File: config.mk
export PLATFORM = ihp-sg13g2
export DESIGN_NAME = updown_mod_counter
export DESIGN_NICKNAME = d
export VERILOG_FILES = /design/src/rtl/updown_mod_counter.sv
export SDC_FILE = /design/constraint.sdc
export NUM_CORES = 1
export LEC_CHECK = 0
export BUFFER_PORTS_ARGS = -buffer_cell sg13g2_buf_1
export CORE_AREA = 20 20 83 86
export CTS_CLUSTER_SIZE = 8
export DETAILED_ROUTE_END_ITERATION = 8
export DIE_AREA = 0 0 103 106
export HOLD_SLACK_MARGIN = 0.1
export PLACE_DENSITY = 0.44
export RECOVER_POWER = 25
export SLEW_MARGIN = 20
export SYNTH_ARGS = -nofsm -noshare
export SYNTH_HDL_FRONTEND = slang
export SYNTH_SLANG_ARGS = --single-unit
File: constraint.sdc
create_clock -name clk -period 1.1 [get_ports clk]
set_clock_uncertainty 0.05 [all_clocks]
set_input_delay 0.22 -clock clk [delete_from_list [all_inputs] [get_ports clk]]
set_output_delay 0.22 -clock clk [all_outputs]
set_load 0.05 [all_outputs]
File: src/rtl/updown_mod_counter.sv
// Up/down modulo counter with load, wrap/saturate boundary mode, tc pulse and sticky overflow.
// Optional prescaler compiled in with `define UPDOWN_MOD_COUNTER_PRESCALE_EN.
module updown_mod_counter #(
    parameter int N        = 4,
    parameter int MODULO   = 10,
    parameter int PRESCALE = 4
) (
    input  logic         clk,
    input  logic         reset,
    input  logic         enable,
    input  logic         up_dn,
    input  logic         sat_mode,
    input  logic         Load,
    input  logic [N-1:0] din,
    input  logic         ovf_clr,
    output logic [N-1:0] count,
    output logic         tc,
    output logic         ovf
);

    localparam int           MAX_I = MODULO - 1;
    localparam logic [N-1:0] MAX   = MAX_I[N-1:0];

    if (MODULO < 2 || MODULO > (1 << N)) begin : g_bad_modulo
        $error("updown_mod_counter: MODULO must be in 2..2^N");
    end
    if (PRESCALE < 1) begin : g_bad_prescale
        $error("updown_mod_counter: PRESCALE must be >= 1");
    end

    logic [N-1:0] r_count;
    logic         r_tc;
    logic         r_ovf;

    logic         w_step;
    logic         w_at_max;
    logic         w_at_zero;
    logic         w_boundary;
    logic [N-1:0] w_next_count;
    logic [N-1:0] w_load_val;

`ifdef UPDOWN_MOD_COUNTER_PRESCALE_EN
    localparam int            PW       = (PRESCALE > 1) ? $clog2(PRESCALE) : 1;
    localparam logic [PW-1:0] PRE_LAST = PW'(PRESCALE - 1);

    logic [PW-1:0] r_pre;

    assign w_step = enable && (r_pre == PRE_LAST);

    // Prescaler only advances on enabled cycles; load restarts the phase.
    always_ff @(posedge clk) begin
        if (reset || Load) begin
            r_pre <= '0;
        end else if (enable) begin
            r_pre <= w_step ? '0 : r_pre + PW'(1);
        end
    end
`else
    assign w_step = enable;
`endif

    always_comb begin
        w_at_max     = (r_count == MAX);
        w_at_zero    = (r_count == '0);
        w_load_val   = (din > MAX) ? MAX : din;
        w_boundary   = 1'b0;
        w_next_count = r_count;
        if (w_step && !Load) begin
            if (up_dn) begin
                w_boundary   = w_at_max;
                w_next_count = w_at_max ? (sat_mode ? MAX : '0) : r_count + N'(1);
            end else begin
                w_boundary   = w_at_zero;
                w_next_count = w_at_zero ? (sat_mode ? '0 : MAX) : r_count - N'(1);
            end
        end
    end

    always_ff @(posedge clk) begin
        if (reset) begin
            r_count <= '0;
            r_tc    <= 1'b0;
            r_ovf   <= 1'b0;
        end else begin
            r_count <= Load ? w_load_val : w_next_count;
            r_tc    <= w_boundary;
            // A boundary event in the same cycle beats the clear.
            if (w_boundary) begin
                r_ovf <= 1'b1;
            end else if (ovf_clr) begin
                r_ovf <= 1'b0;
            end
        end
    end

    assign count = r_count;
    assign tc    = r_tc;
    assign ovf   = r_ovf;

endmodule

## After elaboration in Yosys (flattened, before gate mapping)

Cells that the tools add are included.

| word-level totals | value |
|---|---|
| flip-flop bits (word level) | 6 |
| word-level logic and storage cells | 24 |

| operators by class | value |
|---|---|
| add/subtract/negate cells | 2 |
| magnitude comparators | 1 |
| equality and inequality tests | 1 |
| mux-type cells | 12 |
| reductions and logical operators | 5 |

Operators with widths:

| kind | count |
|---|---|
| $mux 4 | 8 |
| $add 4x1->4 const B | 1 |
| $eq 4x4->1 const B | 1 |
| $gt 4x4->1 const B | 1 |
| $logic_not 4->1 | 1 |
| $mux 1 | 4 |
| $reduce_bool 2->1 | 2 |
| $sub 4x1->4 const B | 1 |
| $logic_and 1x1->1 | 1 |
| $logic_not 1->1 | 1 |

## Logic depth before layout (Yosys ltp)

Gate-level depths: netlist of run 1.

| depth | value |
|---|---|
| depth in word-level cells | 5 |
| gate-level depth with buffers | 5 |

## Worst setup path before layout of run 1

Ideal clock, no wire load.

| path | value |
|---|---|
| path kind | reg-to-reg |
| start point | register r_count[0], in the netlist count[0] |
| end point | register r_count[3], in the netlist count[3] |
| setup time | 125 ps |
| arrival | 836 ps |
| data required time | 925 ps |
| path slack | 89 ps |
| stages on the path, launching flop included | 6 |
| clock period less this slack | 1011 ps |
| cells stage by stage | dfrbpq_1 > buf_8 > nand2b_1 > a22oi_1 > a221oi_1 > a21oi_1 |

| on the way | value |
|---|---|
| word-level cells in the longest chain between the ends | 5 |

RTL lines:

| item | RTL line | RTL |
|---|---|---|
| start: declaration | 31 | `logic [N-1:0] r_count;` |
| start signal: assignment | 85 | `r_count <= Load ? w_load_val : w_next_count;` |
| $sub 4x1->4 (tied with other cells) | 74 | `w_next_count = w_at_zero ? (sat_mode ? '0 : MAX) : r_count - N'(1);` |
| $mux 4 (on tied branches) | 74, 71 |  |
| $mux 4 (*) | 69 | `if (up_dn) begin` |
| $mux 4 (*) | 68 | `if (w_step && !Load) begin` |
| $mux 4 (*) | 85 |  |

Mark *: on every way between the ends. The rest lies on a longest branch, timed or not. The select of a mux whose other input is x is not followed.
A chain may end at the register's enable or synchronous reset.

## Final worst setup path of run 1

| path | value |
|---|---|
| start point | register r_count[0], in the netlist count[0] |
| end point | output count[0] |

RTL lines:

| item | RTL line | RTL |
|---|---|---|
| end: declaration | 16 | `output logic [N-1:0] count,` |

No word-level cell between the ends.

==> results_dict.tcl, run 1 <==
set metrics [dict create \
    status "completed" \
    synth_compound_area_frac 0.2046 \
    ys_warn_count 1 \
    yosysSeqAreaShare 0.3098 \
    first_pass_iters 4 \
    cts_buffer_depth 2 \
    cap_violations 0 \
    syn_area_per_cell_um2 14.16 \
    synth_area_leaders "dfrbpq_1, a21oi_1, nand2b_1, o21ai_1, buf_8" \
    clock_latency_ns 0.14 \
    drtIter0Drc 37 \
    htreeDepth 1 \
    synth_comb_area_leader "simple AND/OR/NAND/NOR gates" \
    yosysTopAreaCellShare 0.3098 \
    setup_violations 0 \
    layout.nets 107 \
    period_minus_slack_ns 1.001 \
    start_util 0.2514 \
    vias 541 \
    cpPeakStageDelay_ns 0.26 \
    critical_path_class "reg2out" \
    netlist_top_cells_count "a21oi_1, nand2b_1, o21ai_1, dfrbpq_1" \
    hold_viol_final 0 \
    antenna_found_initial 0 \
    critPathTopFamily "buffers and inverters" \
    cts_tree "built" \
    dp_cells 91 \
    grt_pass1_vias 572 \
    crit_path_top_delay_cell "dfrbpq_1" \
    cp_num_buf_inv 2 \
    ant_nets 0 \
    tap_cells 0 \
    cts_setup_buffers 0 \
    gp_congestion 0.5184 \
    crit_top_cell "buf_2" \
    synthMuxAreaShare 0 \
    powerDensity_nw_per_um2 512.6 \
    layout-drive-gt1-share 0.1064 \
    grt_max_degree 9 \
    max_clock_freq_ghz 0.9993 \
    die_w_um 103 \
    cts_made_buffers 3 \
    yosys.area_share.simple 0.3442 \
    gr-usage-all-layers 0.02861 \
    hold_class "in2reg" \
    setup-tns-final_ns 0 \
    synth-xor-area-share 0.03059 \
    grt_pass1_wl_um 3369 \
    cts-root-buf "buf_2" \
    wl_per_cell_um 22.89 \
    avgViaCountPerCell 5.755 \
    yosysTopAreaCell "dfrbpq_1" \
    required_ns 0.83 \
    startpoint_type "flip-flop" \
    rsz0062_at_grt "false" \
    yosysUniqueCellTypes 25 \
    post_cts_resized 1 \
    fin_crit_sh 0.9098 \
    clock_sinks 6 \
    hold_ws_ns 0.2350 \
    cts_hold_buf 0 \
    clk_pin_slew_ns 0.04 \
    syn_to_final_growth_pct 14.53 \
    netlist_area_um2 948.9 \
    rows 16 \
    dieArea_um2 10920 \
    final_util 0.2880 \
    worst_pin_slew_ns 0.2167 \
    drv_fanout 0 \
    io_buffer_count 16 \
    coreArea_um2 3774 \
    dp_hpwl_um 1811 \
    path_cells "buf_2 -> buf_2" \
    grt_overflow 0 \
    critPathMaxFanout 8 \
    p_total_mw 0.5571 \
    synth_cells 67 \
    critPathCaptureType "output pin" \
    synth-seq-cells 6 \
    ir_drop_v 0.001309 \
    io_pins 17 \
    p_leak_nw 165.7 \
    max_slew_margin 0.9136 \
    fin_cells 94 \
    die_y_um 106 \
    arrival_ns 0.73 \
    drc 0 \
    finalWirelength_um 2152 \
    drv_slew 0 \
    synthFlopType "dfrbpq_1" \
    diodes 0 \
]
## path summary, 6_finish.rpt
check,start,end,slack (ns),depth (start not counted)
min reg2reg,ovf,ovf,0.27,2
max reg2reg,count[2],count[2],0.12,5
min,reset,ovf,0.23,2
max,count[0],count[0],0.1,2
## cell usage in the layout (no fill, tap or decap)
master	n
nor3_2	1
nor4_1	1
and3_1	2
xor2_1	2
nor2b_1	2
nor2_2	1
and2_1	1
tiehi	6
or2_1	1
nand2b_1	7
o21ai_1	7
nor3_1	5
buf_2	7
a22oi_1	1
nor2_1	5
nand2_1	4
inv_1	1
nand3_1	3
buf_1	18
dfrbpq_1	6
or3_1	1
a21oi_1	7
nor2b_2	1
a21o_1	1
a221oi_1	3
## layer usage
layer,track usage,up-vias,wire length (µm)
Metal1,-,290,-
Metal2,0.07448,243,1121
Metal3,0.04444,8,994
Metal4,0,0,36
Metal5,0,-,0
## final cells by class
class / instances / area, µm²
clock buffers: 3 / 27.22
fillers: 287 / 2687
inverters: 1 / 5.443
multi-input cells: 56 / 549.8
flip-flops and latches: 6 / 293.9
tie cells: 6 / 43.55
repair buffers: 22 / 166.9
## power breakdown
part / internal, mW / total [mW] / switching, mW
Clock: 0.0534 / 0.0993 / 0.0457
Sequential: 0.311 / 0.324 / 0.0131
Combinational: 0.0518 / 0.134 / 0.0824
## sequential cells by signal, summed over array words and instances (netlist names)
name	count
count	4
ovf	1
tc	1
## metrics by stage
step	setup WS, ns	instance area [µm²]
finish	0.09925	1087
global route	0.03875	1087
CTS	0.02085	1081
detailed placement	0.09320	1052
global placement	0.05719	1052
floorplan	0.08946	985.2
## cell families after synthesis
group           Yosys count
buf+inv                   4
compound gates           19
other cells               1
flops                     6
xor+xnor                  2
simple gates             35
## worst register-to-register path, stage by stage (launching register included)
cell,delay [ns]
dfrbpq_1,0.23
buf_1,0.14
nand2b_1,0.10
o21ai_1,0.10
a221oi_1,0.06
a221oi_1,0.16
Note: power is estimated with default switching activity, not from simulation.
==> run 2, diff against run 1 <==
BUFFER_PORTS_ARGS = default   (was -buffer_cell sg13g2_buf_1)
CAP_MARGIN = 20   (was default)
DONT_BUFFER_PORTS = 1   (was default)
PLACE_DENSITY = 0.39   (was 0.44)
==> run 2 against run 1 <==
Total power fell by 2.7%. Cell area fell by 8.2%. Global-route usage rose by 0.14 points. Die area is the same. Via count shrank 7.6%. Maximum frequency grew 1.8%. Critical path type is now reg2reg. Critical endpoint is now ovf. Largest cell class unchanged. Largest power group unchanged.
==> results_dict.tcl, run 2 (synthesis gave the netlist of run 1 again) <==
set metrics [dict create \
    dp_slack_ns 0.1332 \
    largest_register_ff_count 4 \
    multi_input_area_um2 549.8 \
    cts_tree "built" \
    grt_overflow 0 \
    max_slew_margin 0.9076 \
    critical_path_class "reg2reg" \
    fin_area_um2 997.9 \
    io_pins 17 \
    clock_latency_ns 0.14 \
    wl_metal3_um 966 \
    most-common-layout-cells "o21ai_1, a21oi_1, nand2b_1" \
    antenna_found_initial 0 \
    worst_pin_slew_ns 0.2317 \
    clk_pin_slew_ns 0.04 \
    grt_pass1_vias 549 \
    fin_cells 81 \
    critPathCaptureType "flip-flop" \
    coreArea_um2 3774 \
    vias 500 \
    wl_per_cell_um 25.83 \
    final_util 0.2644 \
    gp_congestion 0.5371 \
    die_w_um 103 \
    htreeDepth 1 \
    drtIter0Drc 23 \
    layout-drive-gt1-share 0.09877 \
    required_ns 1.07 \
    dp_cells 77 \
    start_util 0.2514 \
    cts_setup_buffers 0 \
    hold_class "in2reg" \
    drv_fanout 0 \
    crit_path_top_delay_cell "dfrbpq_1" \
    diodes 0 \
    reg2reg_from "count[0]" \
    critPathMaxFanout 7 \
    period_minus_slack_ns 0.9831 \
    placed_cell_area_um2 954.4 \
    p_total_mw 0.5421 \
    grt_max_degree 11 \
    topRoutingLayerUsed "Metal4" \
    cpPeakStageDelay_ns 0.24 \
    cap_violations 0 \
    die_y_um 106 \
    max_clock_freq_ghz 1.017 \
    drc 0 \
    setup-tns-final_ns 0 \
    critPathLaunch "count[0]" \
    hold_ws_ns 0.1437 \
    fin_crit_sh 0.8938 \
    rsz0062_at_grt "false" \
    cts_made_buffers 3 \
    layout.nets 94 \
    hold_viol_final 0 \
    seqCellArea_um2 293.9 \
    grt_pass1_wl_um 3463 \
    min-delay-start "Load" \
    ant_nets 0 \
    drv_slew 0 \
    p_leak_nw 173.8 \
    startpoint_type "flip-flop" \
    setup_violations 0 \
    arrival_ns 0.95 \
    dp_hpwl_um 1704 \
    clock_sinks 6 \
    wl_metal2_um 1102 \
    cts-root-buf "buf_2" \
    rows 16 \
    first_pass_iters 4 \
    path_cells "buf_1 -> or2_1 -> o21ai_1 -> nand3_1 -> a21oi_1" \
    fin_ws_ns 0.1169 \
    finalWirelength_um 2092 \
    status "completed" \
    metal4_length_um 23 \
    powerDensity_nw_per_um2 543.2 \
    syn_to_final_growth_pct 5.163 \
    gr-usage-all-layers 0.03005 \
    dieArea_um2 10920 \
    cts_buffer_depth 2 \
    num-fill-cells 279 \
    io_buffer_count 0 \
    ir_drop_v 0.003224 \
    avgViaCountPerCell 6.173 \
    tap_cells 0 \
]
[run 2: cell count changes in the layout (fill, tap and decap cells not counted)]
cell and delta:
buf_1 -12, buf_2 -2, dlygate4sd3_1 +1
[run 2: critical path: cells and delay by family (launching register included)]
| family | cells | cell delay, ns |
|---|---|---|
| AO/OA/AOI/OAI | 2 | 0.17 |
| buffers and inverters | 1 | 0.14 |
| flip-flops | 1 | 0.24 |
| AND/OR/NAND/NOR | 2 | 0.26 |
[run 2: timing repair]
| item | CTS | global route |
|---|---|---|
| gates resized for setup | 0 | 0 |
| hold endpoints to repair | 3 | 0 |
| setup endpoints to repair | 0 | 0 |
| hold buffers | 1 | 0 |
[run 2: final cells by class]
| type | instances | share of cell area |
|---|---|---|
| clock buffers | 3 | 0.02727 |
| inverters | 1 | 0.005455 |
| multi-input cells | 56 | 0.5509 |
| flip-flops and latches | 6 | 0.2945 |
| tie cells | 6 | 0.04364 |
| repair buffers | 9 | 0.07818 |
[run 2: power by group]
part	internal (mW)	switching [mW]
Sequential	0.310	0.0159
Clock	0.0536	0.0499
Combinational	0.0457	0.0666
Total	0.410	0.132
[run 2: path summary, 6_finish.rpt]
| check | endpoint | slack (ns) | cells after the start |
|---|---|---|---|
| max reg2reg | ovf | 0.12 | 5 |
| max | ovf | 0.12 | 5 |
| min | count[2] | 0.14 | 2 |
| min reg2reg | tc | 0.40 | 4 |
[run 2: per-layer routing]
metal	GRT usage	up-vias
Metal5	0	-
Metal4	0	0
Metal3	0.04937	10
Metal2	0.07448	226
Metal1	-	264
